### src/rtl/icache_assoc.sv
// Set-associative instruction cache with multi-word blocks, LRU replacement and flush.
// Misses fetch a whole block sequentially from the memory controller before the line turns valid.
module icache_assoc #(
  parameter int unsigned SETS        = 8,
  parameter int unsigned WAYS        = 2,
  parameter int unsigned BLOCK_WORDS = 2,
  parameter int unsigned CPUID       = 0
) (
  input  logic        CLK,
  input  logic        nRST,
  input  logic        imemREN,
  input  logic [31:0] imemaddr,
  input  logic        iflush,
  output logic        ihit,
  output logic [31:0] imemload,
  input  logic        iwait,
  input  logic [31:0] iload,
  output logic        iREN,
  output logic [31:0] iaddr
);

  localparam int unsigned WB    = $clog2(BLOCK_WORDS);
  localparam int unsigned IB    = $clog2(SETS);
  localparam int unsigned TBITS = 30 - WB - IB;
  localparam int unsigned OW    = (WB > 0) ? WB : 1;

  typedef enum logic {StIdle, StFill} state_e;

  state_e             state_q, state_d;
  logic [OW-1:0]      cnt_q, cnt_d;
  logic [TBITS-1:0]   ftag_q, ftag_d;
  logic [IB-1:0]      fidx_q, fidx_d;
  logic               vic_q, vic_d;

  logic               valid_q [WAYS][SETS];
  logic               lru_q   [SETS];
  logic [TBITS-1:0]   tag_q   [WAYS][SETS];
  logic [31:0]        data_q  [WAYS][SETS][BLOCK_WORDS];

  logic [31:0]        word_addr;
  logic [OW-1:0]      off;
  logic [IB-1:0]      idx;
  logic [TBITS-1:0]   tag;
  logic               hit_any, hit_way, victim;
  logic               fill_we, fill_done;

  // Byte-offset bits and the core id carry no function.
  logic unused_bits;
  assign unused_bits = ^{imemaddr[1:0], 32'(CPUID)};

  assign word_addr = {2'b00, imemaddr[31:2]};
  assign off       = OW'(word_addr & (BLOCK_WORDS - 1));
  assign idx       = IB'(word_addr >> WB);
  assign tag       = TBITS'(word_addr >> (WB + IB));

  always_comb begin
    hit_any = 1'b0;
    hit_way = 1'b0;
    for (int w = 0; w < WAYS; w++) begin
      if (valid_q[w][idx] && (tag_q[w][idx] == tag)) begin
        hit_any = 1'b1;
        hit_way = 1'(w);
      end
    end
  end

  assign ihit     = imemREN && hit_any && (state_q == StIdle);
  assign imemload = hit_any ? data_q[hit_way][idx][off] : 32'h0;

  // Prefer the lowest invalid way; only a full set consults LRU.
  always_comb begin
    if (WAYS == 1)                      victim = 1'b0;
    else if (!valid_q[0][idx])          victim = 1'b0;
    else if (!valid_q[WAYS-1][idx])     victim = 1'(WAYS - 1);
    else                                victim = lru_q[idx];
  end

  always_comb begin
    state_d   = state_q;
    cnt_d     = cnt_q;
    ftag_d    = ftag_q;
    fidx_d    = fidx_q;
    vic_d     = vic_q;
    fill_we   = 1'b0;
    fill_done = 1'b0;
    iREN      = 1'b0;
    iaddr     = 32'h0;
    unique case (state_q)
      StIdle: begin
        if (imemREN && !hit_any && !iflush) begin
          state_d = StFill;
          ftag_d  = tag;
          fidx_d  = idx;
          cnt_d   = '0;
          vic_d   = victim;
        end
      end
      StFill: begin
        iREN  = 1'b1;
        iaddr = (32'(ftag_q) << (2 + WB + IB)) | (32'(fidx_q) << (2 + WB)) | (32'(cnt_q) << 2);
        if (iflush) begin
          state_d = StIdle;
          cnt_d   = '0;
        end else if (!iwait) begin
          fill_we = 1'b1;
          cnt_d   = cnt_q + OW'(1);
          if (32'(cnt_q) == BLOCK_WORDS - 1) begin
            fill_done = 1'b1;
            state_d   = StIdle;
          end
        end
      end
      default: state_d = StIdle;
    endcase
  end

  always_ff @(posedge CLK) begin
    if (!nRST) begin
      state_q <= StIdle;
      cnt_q   <= '0;
      ftag_q  <= '0;
      fidx_q  <= '0;
      vic_q   <= 1'b0;
    end else begin
      state_q <= state_d;
      cnt_q   <= cnt_d;
      ftag_q  <= ftag_d;
      fidx_q  <= fidx_d;
      vic_q   <= vic_d;
    end
  end

  // Flush outranks both hit-driven LRU updates and fill completion.
  always_ff @(posedge CLK) begin
    if (!nRST || iflush) begin
      for (int s = 0; s < SETS; s++) begin
        lru_q[s] <= 1'b0;
        for (int w = 0; w < WAYS; w++) valid_q[w][s] <= 1'b0;
      end
    end else begin
      if (ihit) lru_q[idx] <= ~hit_way;
      if (fill_done) begin
        valid_q[vic_q][fidx_q] <= 1'b1;
        lru_q[fidx_q]          <= ~vic_q;
      end
    end
  end

  always_ff @(posedge CLK) begin
    if (fill_we && nRST) data_q[vic_q][fidx_q][cnt_q] <= iload;
    if (fill_done && nRST) tag_q[vic_q][fidx_q] <= ftag_q;
  end

endmodule

### config.mk
export PLATFORM = ihp-sg13g2
export DESIGN_NAME = icache_assoc
export DESIGN_NICKNAME = d
export VERILOG_FILES = /design/src/rtl/icache_assoc.sv
export SDC_FILE = /design/constraint.sdc
export NUM_CORES = 1
export LEC_CHECK = 0
export ABC_AREA = 1
export BUFFER_PORTS_ARGS = -buffer_cell sg13g2_buf_4
export CAP_MARGIN = 20
export CORE_MARGIN = 20
export CORE_UTILIZATION = 67
export CTS_CLUSTER_DIAMETER = 120
export DETAILED_ROUTE_END_ITERATION = 10
export HOLD_SLACK_MARGIN = 0.05
export PLACE_DENSITY = 0.93
export SYNTH_ARGS = -nofsm -noshare
export SYNTH_HDL_FRONTEND = slang
export SYNTH_SLANG_ARGS = --single-unit
### constraint.sdc
create_clock -name CLK -period 3.6 [get_ports CLK]
set_input_delay 0.54 -clock CLK [delete_from_list [all_inputs] [get_ports CLK]]
set_output_delay 0.54 -clock CLK [all_outputs]
set_load 0.05 [all_outputs]
### ihp-sg13g2_excerpts/config.mk
# Excerpt of ihp-sg13g2/config.mk
# A value set with ?= is a default, which the design's own settings replace.
export DONT_USE_CELLS += \
sg13g2_lgcp_1 \
sg13g2_sighold \
sg13g2_slgcp_1 \
sg13g2_dfrbp_2
export MIN_ROUTING_LAYER    ?= Metal2
export MAX_ROUTING_LAYER    ?= Metal5
### ihp-sg13g2_excerpts/tech.lef
# Excerpt of ihp-sg13g2/lef/sg13g2_tech.lef
LAYER Metal2
  TYPE ROUTING ;
  DIRECTION VERTICAL ;
  PITCH 0.48 ;
  WIDTH 0.20 ;
END Metal2
LAYER Metal3
  TYPE ROUTING ;
  DIRECTION HORIZONTAL ;
  PITCH 0.42 ;
  WIDTH 0.20 ;
END Metal3
LAYER Metal4
  TYPE ROUTING ;
  DIRECTION VERTICAL ;
  PITCH 0.48 ;
  WIDTH 0.20 ;
END Metal4
LAYER Metal5
  TYPE ROUTING ;
  DIRECTION HORIZONTAL ;
  PITCH 0.42 ;
  WIDTH 0.20 ;
END Metal5
# Excerpt of ihp-sg13g2/lef/sg13g2_stdcell.lef
SITE CoreSite
  CLASS CORE ;
  SIZE 0.48 BY 3.78 ;
END CoreSite
### ihp-sg13g2_excerpts/setRC.tcl
# Excerpt of ihp-sg13g2/setRC.tcl
# kohm/um and pF/um, for estimates until the routed wires are extracted.
set_layer_rc -layer Metal2 -resistance 2.53519E-03 -capacitance 1.69121E-04
set_layer_rc -layer Metal3 -resistance 1.54329E-03 -capacitance 1.82832E-04
set_layer_rc -layer Metal4 -resistance 6.31424E-04 -capacitance 1.66454E-04
set_layer_rc -layer Metal5 -resistance 6.84051E-04 -capacitance 8.57431E-05
set_wire_rc -signal -resistance 2.07259E-03 -capacitance 1.73072E-04
set_wire_rc -clock -resistance 2.48603E-03 -capacitance 1.44812E-04
### ihp-sg13g2_excerpts/cells.lib
/* Parts of the Liberty data used for synthesis and timing (excerpt, values as in the source).
   Cells: for some kinds of gate, the type with the most instances after synthesis (run 1). It also
   covers part of the worst setup path after layout (run 1). Some of that path's arcs have their
   delay table, in full. Other cells, attributes and tables are omitted. */
/* ihp-sg13g2/lib/sg13g2_stdcell_typ_1p20V_25C.lib */
library (sg13g2_stdcell_typ_1p20V_25C) {
  delay_model : table_lookup;
  capacitive_load_unit (1,pf);
  leakage_power_unit : "1pW";
  time_unit : "1ns";
  voltage_unit : "1V";
  nom_temperature : 25;
  nom_voltage : 1.2;
  operating_conditions (sg13g2_stdcell_typ_1p20V_25C) {
    process : 1;
    temperature : 25;
    voltage : 1.2;
  }
  lu_table_template (TIMING_DELAY_7x7ds1) {
    variable_1 : input_net_transition;
    variable_2 : total_output_net_capacitance;
  }
  cell (sg13g2_buf_4) {
    area : 14.5152;
    pin (X) {
      direction : "output";
      function : "A";
      max_capacitance : 1.2;
      timing () {
        related_pin : "A";
        timing_sense : positive_unate;
        timing_type : combinational;
        cell_rise (TIMING_DELAY_7x7ds1) {
          index_1 ("0.0186, 0.0966, 0.174, 0.3294, 0.6408, 1.263, 2.5074");
          index_2 ("0.001, 0.0936, 0.156, 0.2592, 0.432, 0.72, 1.2");
          values ( \
            "0.0708627, 0.146472, 0.190494, 0.262318, 0.382614, 0.582578, 0.915767", \
            "0.112562, 0.189354, 0.233147, 0.305124, 0.425221, 0.625319, 0.958699", \
            "0.142069, 0.221334, 0.264958, 0.336668, 0.456993, 0.657009, 0.989728", \
            "0.186016, 0.270647, 0.313167, 0.384914, 0.504516, 0.704125, 1.03711", \
            "0.250398, 0.343617, 0.387176, 0.458528, 0.576566, 0.774763, 1.10751", \
            "0.343592, 0.452729, 0.497676, 0.567669, 0.685707, 0.882699, 1.21466", \
            "0.476174, 0.609273, 0.659483, 0.731131, 0.84833, 1.04444, 1.3752" \
          );
        }
      }
    }
    pin (A) {
      direction : "input";
      capacitance : 0.00370215;
      rise_capacitance : 0.0038592;
      fall_capacitance : 0.00354511;
    }
  }
  cell (sg13g2_dfrbpq_1) {
    area : 48.9888;
    cell_leakage_power : 510.516;
    pin (Q) {
      direction : "output";
      function : "IQ";
      max_capacitance : 0.3;
    }
    pin (CLK) {
      direction : "input";
      capacitance : 0.00276968;
      rise_capacitance : 0.00296935;
      fall_capacitance : 0.00253673;
    }
    pin (D) {
      direction : "input";
      capacitance : 0.00141962;
      rise_capacitance : 0.00140953;
      fall_capacitance : 0.00142972;
    }
    pin (RESET_B) {
      direction : "input";
      capacitance : 0.00508666;
      rise_capacitance : 0.00509659;
      fall_capacitance : 0.00507838;
    }
    ff (IQ,IQN) {
      clear : "RESET_B'";
      clocked_on : "CLK";
      next_state : "D";
    }
  }
  cell (sg13g2_nand2_1) {
    area : 7.2576;
    cell_leakage_power : 81.2456;
    pin (Y) {
      direction : "output";
      function : "!(A*B)";
      max_capacitance : 0.3;
    }
    pin (A) {
      direction : "input";
      capacitance : 0.00288593;
      rise_capacitance : 0.00292764;
      fall_capacitance : 0.00284422;
    }
    pin (B) {
      direction : "input";
      capacitance : 0.00297812;
      rise_capacitance : 0.00309603;
      fall_capacitance : 0.0028602;
    }
  }
  cell (sg13g2_nand3_1) {
    area : 9.072;
    pin (Y) {
      direction : "output";
      function : "!(A*B*C)";
      max_capacitance : 0.3;
      timing () {
        related_pin : "B";
        timing_sense : negative_unate;
        timing_type : combinational;
        cell_fall (TIMING_DELAY_7x7ds1) {
          index_1 ("0.0186, 0.0966, 0.174, 0.3294, 0.6408, 1.263, 2.5074");
          index_2 ("0.001, 0.0234, 0.039, 0.0648, 0.108, 0.18, 0.3");
          values ( \
            "0.0533148, 0.188643, 0.281644, 0.435409, 0.692412, 1.12095, 1.83511", \
            "0.0793009, 0.223065, 0.316535, 0.470481, 0.727995, 1.15692, 1.87092", \
            "0.0964369, 0.254611, 0.349713, 0.504202, 0.761771, 1.19054, 1.9057", \
            "0.119542, 0.308527, 0.411013, 0.569884, 0.82877, 1.25777, 1.97299", \
            "0.151558, 0.395689, 0.514605, 0.689952, 0.960926, 1.39386, 2.10871", \
            "0.19783, 0.52577, 0.675432, 0.886294, 1.19177, 1.65365, 2.38264", \
            "0.268195, 0.709684, 0.911292, 1.18024, 1.55747, 2.09096, 2.88425" \
          );
        }
      }
    }
    pin (A) {
      direction : "input";
      capacitance : 0.00287977;
      rise_capacitance : 0.00291574;
      fall_capacitance : 0.0028438;
    }
    pin (B) {
      direction : "input";
      capacitance : 0.00300949;
      rise_capacitance : 0.00311491;
      fall_capacitance : 0.00290407;
    }
    pin (C) {
      direction : "input";
      capacitance : 0.00297917;
      rise_capacitance : 0.00310025;
      fall_capacitance : 0.00285809;
    }
  }
  cell (sg13g2_o21ai_1) {
    area : 9.072;
    cell_leakage_power : 126.64;
    pin (Y) {
      direction : "output";
      function : "!((A1+A2)*B1)";
      max_capacitance : 0.3;
    }
    pin (A1) {
      direction : "input";
      capacitance : 0.00337155;
      rise_capacitance : 0.00346418;
      fall_capacitance : 0.00327892;
    }
    pin (A2) {
      direction : "input";
      capacitance : 0.0033406;
      rise_capacitance : 0.00352754;
      fall_capacitance : 0.00315366;
    }
    pin (B1) {
      direction : "input";
      capacitance : 0.00320963;
      rise_capacitance : 0.00329962;
      fall_capacitance : 0.00311964;
    }
  }
}
Cells and area after synthesis (run 1), for the excerpt's cell types
cells by type
  cell                           number  total area (um^2)
  nand2_1                        2,100   15,241.0
  o21ai_1                        1,801   16,338.7
  dfrbpq_1                       1,496   73,287.2
  nand3_1                        629     5,706.3
  buf_4                          40      580.6
  types not in the excerpt (32)  2,770   26,374.8
  total                          8,836   137,528.6

Cell delays on the worst setup path of the routed design (run 1)
With extracted wires. A load is pins plus wire; the timer also models wire resistance, so a delay can differ from the table's value at that load.

launch
  path type = input-to-output
  input arrival = 0.5400 ns

arc by arc
  cell            pins      edges         wire delay to the input (ns)  input transition (ns)  fanout  output load (pF)  cell delay (ns)
  buf_16          A to X    fall to fall  0.0002                        0.0005                 6       0.1660            0.0756
  buf_16          A to X    fall to fall  0.0155                        0.0564                 4       0.0486            0.0894
  buf_16          A to X    fall to fall  0.0013                        0.0258                 2       0.0321            0.0720
  buf_16          A to X    fall to fall  0.0005                        0.0220                 8       0.0628            0.0750
  nand2_1         B to Y    fall to rise  0.0026                        0.0272                 1       0.0104            0.0569
  nand3_1         B to Y    rise to fall  0.0002                        0.0547                 1       0.0174            0.1671
  nand3_1         A to Y    fall to rise  0.0005                        0.1647                 2       0.0317            0.1879
  nand2_2         B to Y    rise to fall  0.0012                        0.1566                 2       0.0169            0.1116
  nand2_1         A to Y    fall to rise  0.0003                        0.0760                 1       0.0058            0.0553
  nand2_1         A to Y    rise to fall  0.0001                        0.0433                 1       0.0170            0.1085
  nor2_1          A to Y    fall to rise  0.0004                        0.1089                 1       0.0174            0.1707
  nand2_2         B to Y    rise to fall  0.0004                        0.1628                 1       0.0091            0.0914
  [2 not listed]  n/a       n/a           n/a                           n/a                    n/a     n/a               n/a
  nand2_2         B to Y    rise to fall  0.0004                        0.0325                 3       0.0259            0.0929
  buf_8           A to X    fall to fall  0.0007                        0.1070                 3       0.0386            0.1167
  buf_16          A to X    fall to fall  0.0009                        0.0318                 5       0.0620            0.0792
  buf_8           A to X    fall to fall  0.0027                        0.0274                 3       0.0169            0.0728
  nand2_1         A to Y    fall to rise  0.0003                        0.0220                 1       0.0038            0.0319
  nand3_1         A to Y    rise to fall  0.0000                        0.0411                 1       0.0144            0.1347
  nand2_1         A to Y    fall to rise  0.0004                        0.1574                 1       0.0116            0.1010
  nor2_1          B to Y    rise to fall  0.0002                        0.1039                 1       0.0099            0.0756
  nor2_2          B to Y    fall to rise  0.0001                        0.0633                 1       0.0157            0.0924
  nor2b_2         B_N to Y  rise to rise  0.0004                        0.0854                 1       0.0204            0.1684
  buf_8           A to X    rise to rise  0.0006                        0.1023                 1       0.0398            0.1104
  buf_4           A to X    rise to rise  0.0022                        0.0356                 1       0.0522            0.1214

end of the path
  arrival time = 3.3877 ns
  required time = 3.0600 ns
  slack = -0.3277 ns

==> results of run 1 <==
[how the worst max path moves through the flow]
| stage | cells past startpoint | to |
|---|---|---|
| final | 26 | imemload[29] |
| after CTS | 25 | imemload[21] |
| after global routing | 27 | imemload[20] |
| after global placement | 23 | imemload[1] |
| after floorplan | 21 | imemload[15] |
| after detailed placement | 25 | imemload[20] |
[cells in the mapped netlist, drive strengths merged, types with 4 or more instances]
cell type,instances,area share
nand2,2138,0.11
o21ai,1801,0.12
dfrbpq,1496,0.53
buf,830,0.066
nand3,629,0.041
inv,484,0.020
nand2b,434,0.029
a21oi,412,0.027
nor2,245,0.014
mux2,160,0.021
nor2b,81,0.0054
nor3,32,0.0023
a22oi,30,0.0024
nand3b,19,0.0018
nand4,15,0.0012
a21o,10,0.00092
xnor2,8,0.00084
and2,4,0.00026
nor4,4,0.00040
[kinds of logic (layout without fill, tap and decap cells)]
group | Yosys count | count (layout) | synth area share
compound gates | 2254 | 2254 | 0.149
xor+xnor | 8 | 8 | 0.000844
buf+inv | 1314 | 2195 | 0.0853
flops | 1496 | 1496 | 0.533
mux | 160 | 160 | 0.0211
other cells | 2 | 1498 | 0.000106
simple gates | 3602 | 3602 | 0.210
[power by group]
part | internal (mW) | switching [mW] | total (mW)
Combinational | 0.626 | 1.60 | 2.23
Sequential | 22.8 | 0.113 | 22.9
Clock | 9.79 | 5.61 | 15.4
[what timing repair did]
| item | in CTS | in global routing |
|---|---|---|
| hold buffers | 0 | 0 |
| gates resized for setup | 98 | 267 |
| pin swaps | 15 | 94 |
| endpoints found under the setup margin | 33 | 33 |
| setup buffers | 13 | 31 |
| cloned | 0 | 0 |
[layout by cell type (no fill, tap or decap), drive strengths merged, types with 2 or more instances in the layout]
master  netlist  layout
mux2        160     160
nand4        15      15
nand3       629     629
tielo         1       2
nor2        245     245
inv         484     485
dfrbpq     1496    1496
nand3b       19      19
nor4          4       4
nand2b      434     434
nor2b        81      81
a21oi       412     412
buf         830    1710
a22oi        30      30
o21ai      1801    1801
a21o         10      10
tiehi         1    1496
nand2      2138    2138
nor3         32      32
and2          4       4
xnor2         8       8
[layer usage]
metal | wire length (um) | GRT usage | part of all wire
Metal5 | 5460 | 0.00170 | 0.012
Metal4 | 111000 | 0.0776 | 0.25
Metal3 | 158000 | 0.272 | 0.35
Metal2 | 176000 | 0.515 | 0.39
[critical path, stage by stage]
cell and delay (ns):
sg13g2_buf_16 0.08, sg13g2_buf_16 0.09, sg13g2_buf_16 0.07, sg13g2_buf_16 0.08, sg13g2_nand2_1 0.06, sg13g2_nand3_1 0.17, sg13g2_nand3_1 0.19, sg13g2_nand2_2 0.11
sg13g2_nand2_1 0.06, sg13g2_nand2_1 0.11, sg13g2_nor2_1 0.17, sg13g2_nand2_2 0.09, sg13g2_nor3_2 0.22, sg13g2_buf_8 0.14, sg13g2_nand2_2 0.09, sg13g2_buf_8 0.12
sg13g2_buf_16 0.08, sg13g2_buf_8 0.07, sg13g2_nand2_1 0.03, sg13g2_nand3_1 0.13, sg13g2_nand2_1 0.10, sg13g2_nor2_1 0.08, sg13g2_nor2_2 0.09, sg13g2_nor2b_2 0.17
sg13g2_buf_8 0.11, sg13g2_buf_4 0.12
[metrics by stage]
step | worst slack [ns] | setup TNS [ns] | util | hold WS, ns | total power, mW
6_report | -0.328 | -7.41 | 0.814 | 0.286 | 40.6
5_1_grt | -0.411 | -9.47 | 0.814 | 0.200 | 41.0
4_1_cts | -0.0330 | -0.0330 | 0.805 | 0.201 | 39.8
3_5_place_dp | -0.447 | -8.60 | 0.748 | 0.279 | 24.8
3_3_place_gp | -0.109 | -1.59 | 0.748 | 0.275 | 24.8
2_1_floorplan | 0.661 | 0 | - | 0.266 | 24.4
[registers in the layout (all words and copies together) (netlist names)]
signal and count:
valid_q 16, ftag_q 26, vic_q 1, tag_q 416, data_q 1024, lru_q 8, state_q 1, fidx_q 3
cnt_q 1
[cell type report]
type / instances / area share
inverters: 484 / 0.0162
multi-input cells: 6024 / 0.320
repair buffers: 1468 / 0.0897
flip-flops and latches: 1496 / 0.442
tie cells: 1498 / 0.0656
clock buffers: 242 / 0.0662
clock inverters: 1 / 0.0000438
==> qor.tcl, run 1 <==
set qor(status) {complete, but fails checks}
set qor(violated_checks) {max-fanout violations, negative setup slack}
set qor(clock_sinks) 1496
set qor(layout-drive-gt1-share) 0.0837
set qor(htree_levels) 5
set qor(hpwl_mm) 241
set qor(cts_tree) {built}
set qor(r2r_start) {state_q$_SDFF_PN0_}
set qor(detailroute.via_count) 85204
set qor(multi_input_comb_area_um2) 53000
set qor(max_freq_mhz) 255
set qor(fanout_violations) 1
set qor(wp_data_required_ns) 3.06
set qor(critPathMaxFanout) 8
set qor(power_density_nw_per_um2) 245
set qor(synthDistinctLibCells) 37
set qor(rows) 119
set qor(clock_tree.buffer_depth) 4
set qor(via_count_of_the_first_global_routing_pass) 74451
set qor(core_um2) 204000
set qor(die_height_um) 493
set qor(timing.critical_path.to_type) {output port}
set qor(synth-main-ff-cell) {sg13g2_dfrbpq_1}
set qor(fp.dieArea_um2) 243000
set qor(max_cap_violations) 0
set qor(static-leakage-power_nw) 3900
set qor(r2r_cells) 11
set qor(floorplan.initialDensity) 0.675
set qor(drt_first_pass_iters) 7
set qor(insertedDiodeCount) 0
set qor(slew-limit-headroom) 0.717
set qor(setup_slack_ns) -0.328
set qor(final.min_clock_period_ns) 3.93
set qor(dp_cells) 10928
set qor(grt_first_pass_wirelength_mm) 596
set qor(postSynthAreaPerCell_um2) 15.6
set qor(grt_overflow_total) 0
set qor(gp_routability_congestion) 0.547
set qor(synth_seq_cells) 1496
set qor(postPlaceCellArea_um2) 152000
set qor(hold_depth) 2
set qor(critPathLaunch) {imemaddr[5]}
set qor(hold_path_end) {data_q[1][112]$_DFFE_PP_}
set qor(clk_root_buffer_cell) {sg13g2_buf_16}
set qor(r2r_end) {data_q[1][271]$_DFFE_PP_}
set qor(grt_antenna_before_repair) 0
set qor(setup.worst_path.start_class) {input port}
set qor(clk_transition_reported_paths_ns) 0.02
set qor(vdd_drop_max_mv) 8.05
set qor(post_synth_inst_count) 8836
set qor(nFillCells) 5933
set qor(setup_viol) 33
set qor(non_filler_cell_area_final_um2) 166000
set qor(numPortBuffers) 130
set qor(detail_route.drc_violations) 0
set qor(fin_skew_ns) 0.0181
set qor(clock_latency_on_the_worst_skew_pair_ns) 0.45
set qor(die_x_um) 493
set qor(tritoncts.num_buffers) 237
set qor(min_path_type) {reg -> reg}
set qor(fin_crit_sh) 1.09
set qor(nets) 11278
set qor(report.final.slew_viol_count) 0
set qor(global_route_usage_over_all_layers) 0.209
set qor(sequential_cell_area_um2) 73300
set qor(route.final.wire_length_mm) 451
set qor(yosys_warnings) 1
set qor(n_tap_cell) 0
set qor(synth.cell_area_um2) 138000
set qor(unrepaired_setup_endpoints_after_global_routing) {true}
set qor(tightest_slew_ns) 0.708
set qor(vias_per_cell) 7.60
set qor(post_synthesis_sequential_area_ratio) 0.533
set qor(top_level_ports) 135
set qor(post_layout_nonfiller_instances) 11213
set qor(hold_violations) 0
set qor(drtAntennaViolNets) 0
set qor(path_class) {in -> out}
set qor(hold_start) {data_q[1][112]$_DFFE_PP_}
set qor(drtIter0Drc) 12660
set qor(crit_arrival_ns) 3.39
set qor(reg2reg_setup_slack_ns) 0.39
set qor(drt-wirelength-per-cell_um) 40.2
set qor(grt_start_max_net_pins) 17
set qor(syn2layout_area_growth_pct) 20.5
No activity file was read; power rests on OpenSTA's default activity.
==> inputs of run 2 (changes only) <==
--- a/config.mk
+++ b/config.mk
@@ -9,11 +9,12 @@
 export BUFFER_PORTS_ARGS = -buffer_cell sg13g2_buf_4
 export CAP_MARGIN = 20
 export CORE_MARGIN = 20
-export CORE_UTILIZATION = 67
+export CORE_UTILIZATION = 66
 export CTS_CLUSTER_DIAMETER = 120
 export DETAILED_ROUTE_END_ITERATION = 10
 export HOLD_SLACK_MARGIN = 0.05
-export PLACE_DENSITY = 0.93
+export PLACE_DENSITY = 0.92
+export SLEW_MARGIN = 5
 export SYNTH_ARGS = -nofsm -noshare
 export SYNTH_HDL_FRONTEND = slang
 export SYNTH_SLANG_ARGS = --single-unit
==> run 2 against run 1 <==
- the flow still finishes with violations (max-fanout violations, negative setup slack)
- first-iteration DRC count decreased by 12%
- routed wire length decreased by 5.8%
- utilization decreased by 1.2 points
- via count decreased by 3.3%
- critical endpoint is now imemload[27]
- sequential cell count unchanged
==> qor.tcl, run 2 (synthesis results as in run 1) <==
set qor(intPower_mw) 33.2
set qor(setup.worst_path.start_class) {input port}
set qor(insertedDiodeCount) 0
set qor(grt_overflow_total) 0
set qor(report.final.slew_viol_count) 0
set qor(largest_reg_flops) 1024
set qor(vdd_drop_max_mv) 13.3
set qor(nets) 11311
set qor(path_class) {in -> out}
set qor(tightest_slew_ns) 0.791
set qor(clk_transition_reported_paths_ns) 0.02
set qor(clock_sinks) 1496
set qor(violated_checks) {max-fanout violations, negative setup slack}
set qor(max_freq_mhz) 268
set qor(clk_root_buffer_cell) {sg13g2_buf_16}
set qor(top_register) {data_q}
set qor(route.final.wire_length_mm) 425
set qor(r2r_cells) 10
set qor(layout-drive-gt1-share) 0.0817
set qor(fanout_violations) 1
set qor(detail_route.drc_violations) 0
set qor(htree_levels) 5
set qor(hold_depth) 2
set qor(fin_crit_sh) 1.03
set qor(seq_power_share) 0.568
set qor(via_count_of_the_first_global_routing_pass) 73018
set qor(final.min_clock_period_ns) 3.72
set qor(gp_routability_congestion) 0.535
set qor(final_cell_mix) {2072 x sg13g2_nand2_1, 1801 x sg13g2_o21ai_1, 1496 x sg13g2_dfrbpq_1, 1496 x sg13g2_tiehi, 1058 x sg13g2_buf_1}
set qor(nFillCells) 6258
set qor(switching_power_mw) 7.18
set qor(crit_path_top_delay_cell) {sg13g2_nor3_1}
set qor(fp.dieArea_um2) 246000
set qor(hpwl_mm) 243
set qor(grt_start_max_net_pins) 17
set qor(swShare) 0.178
set qor(numPortBuffers) 130
set qor(combPwrFrac) 0.054
set qor(crit_path_max_incr_delay_ns) 0.20
set qor(layout_commonest_cell) {sg13g2_nand2_1}
set qor(die_x_um) 496
set qor(wp_data_required_ns) 3.06
set qor(critPathMaxFanout) 8
set qor(p_clk_frac) 0.378
set qor(drtAntennaViolNets) 0
set qor(layout_top_registers) {data_q x1024, tag_q x416, ftag_q x26}
set qor(critical_path_buf_inv_count) 12
set qor(die_height_um) 496
set qor(pre_cts_worst_setup_slack_ns) -0.233
set qor(drt_first_pass_iters) 8
set qor(n_tap_cell) 0
set qor(vias_per_cell) 7.32
set qor(detailroute.via_count) 82355
set qor(post_layout_nonfiller_instances) 11245
set qor(syn2layout_area_growth_pct) 20.6
set qor(power_density_nw_per_um2) 244
set qor(crit_arrival_ns) 3.18
set qor(cp.depth) 28
set qor(cts_tree) {built}
set qor(top_level_ports) 135
set qor(floorplan.initialDensity) 0.665
set qor(core_um2) 207000
set qor(drt-wirelength-per-cell_um) 37.8
set qor(slew-limit-headroom) 0.684
set qor(total_power_mw) 40.4
set qor(global_route_usage_over_all_layers) 0.198
set qor(setup_slack_ns) -0.125
set qor(setup_viol) 15
set qor(static-leakage-power_nw) 4070
set qor(setup-tns-final_ns) -0.324
set qor(final_core_utilization) 0.802
set qor(grt_first_pass_wirelength_mm) 574
set qor(rows) 120
set qor(max_cap_violations) 0
set qor(multi_input_comb_area_um2) 52900
set qor(unrepaired_setup_endpoints_after_global_routing) {true}
set qor(hold_violations) 0
set qor(tritoncts.num_buffers) 236
set qor(critical-path-top-delay-family) {simple AND/OR/NAND/NOR gates}
set qor(clock_tree.buffer_depth) 4
set qor(fin_skew_ns) 0.0156
set qor(grt_antenna_before_repair) 1
set qor(timing.critical_path.to_type) {output port}
set qor(clock_latency_on_the_worst_skew_pair_ns) 0.45
set qor(dp_cells) 10976
set qor(status) {complete, but fails checks}
set qor(drtIter0Drc) 11201
set qor(sequential_cell_area_um2) 73300
set qor(min_path_type) {reg -> reg}
run 2: cell count changes in the layout (fill, tap and decap cells not counted), moves of 3 or more:
| cell | change |
|---|---|
| sg13g2_buf_1 | +37 |
| sg13g2_buf_4 | -8 |
| sg13g2_nor2_1 | +8 |
| sg13g2_nor2_2 | -8 |
| sg13g2_buf_8 | +7 |
| sg13g2_nand2_1 | +6 |
| sg13g2_nand2_2 | -6 |
| sg13g2_nor2b_1 | -4 |
| sg13g2_nor2b_2 | +4 |
| sg13g2_a21oi_1 | +3 |
| sg13g2_a21oi_2 | -3 |
run 2: worst paths after layout:
| check | endpoint | start | slack [ns] |
|---|---|---|---|
| setup / recovery | imemload[27] | imemaddr[3] | -0.12 |
| hold / removal | tag_q[0][10]$_DFFE_PP_ | tag_q[0][10]$_DFFE_PP_ | 0.29 |
| setup reg to reg | data_q[1][21]$_DFFE_PP_ | state_q$_SDFF_PN0_ | 0.49 |
| hold reg to reg | tag_q[0][10]$_DFFE_PP_ | tag_q[0][10]$_DFFE_PP_ | 0.29 |
run 2: metal layers:
layer,wire [um],share of wire,GRT usage,vias to the layer above
Metal5,5170,0.012,0.00241,-
Metal4,92500,0.22,0.0646,596
Metal3,152000,0.36,0.261,10460
Metal2,175000,0.41,0.490,37815
Metal1,-,-,-,33484
run 2: area by class of cell:
cell class,count,share of cell area
tie cells,1498,0.0655
repair buffers,1502,0.0914
flip-flops and latches,1496,0.442
clock buffers,241,0.0659
multi-input cells,6024,0.319
inverters,484,0.0162
run 2: worst min-delay path, stage by stage (launching register included):
cell	delay, ns
sg13g2_dfrbpq_1	0.17
sg13g2_nand2_1	0.04
sg13g2_o21ai_1	0.04
run 2: power groups by stage:
stage	clock network (mW)	logic, mW	registers, mW
2_1_floorplan	0	1.30	23.1
3_3_place_gp	0	1.71	23.1
3_5_place_dp	0	1.78	23.1
4_1_cts	14.9	1.89	22.9
5_1_grt	15.6	2.31	22.9
6_report	15.3	2.20	22.9
run 2: what timing repair did:
| item | 4_1_cts | 5_1_grt |
|---|---|---|
| gates resized for setup | 96 | 197 |
| setup buffers | 2 | 26 |
| endpoints found under the setup margin | 33 | 33 |
| endpoints found under the hold margin | 0 | 0 |
| pin swaps | 11 | 70 |
| hold buffers | 0 | 0 |
run 2: stage by stage:
stage,instance area [um2],hold slack (ns)
2_1_floorplan,148000,0.266
3_3_place_gp,153000,0.275
3_5_place_dp,153000,0.278
4_1_cts,164000,0.171
5_1_grt,166000,0.220
6_report,166000,0.287
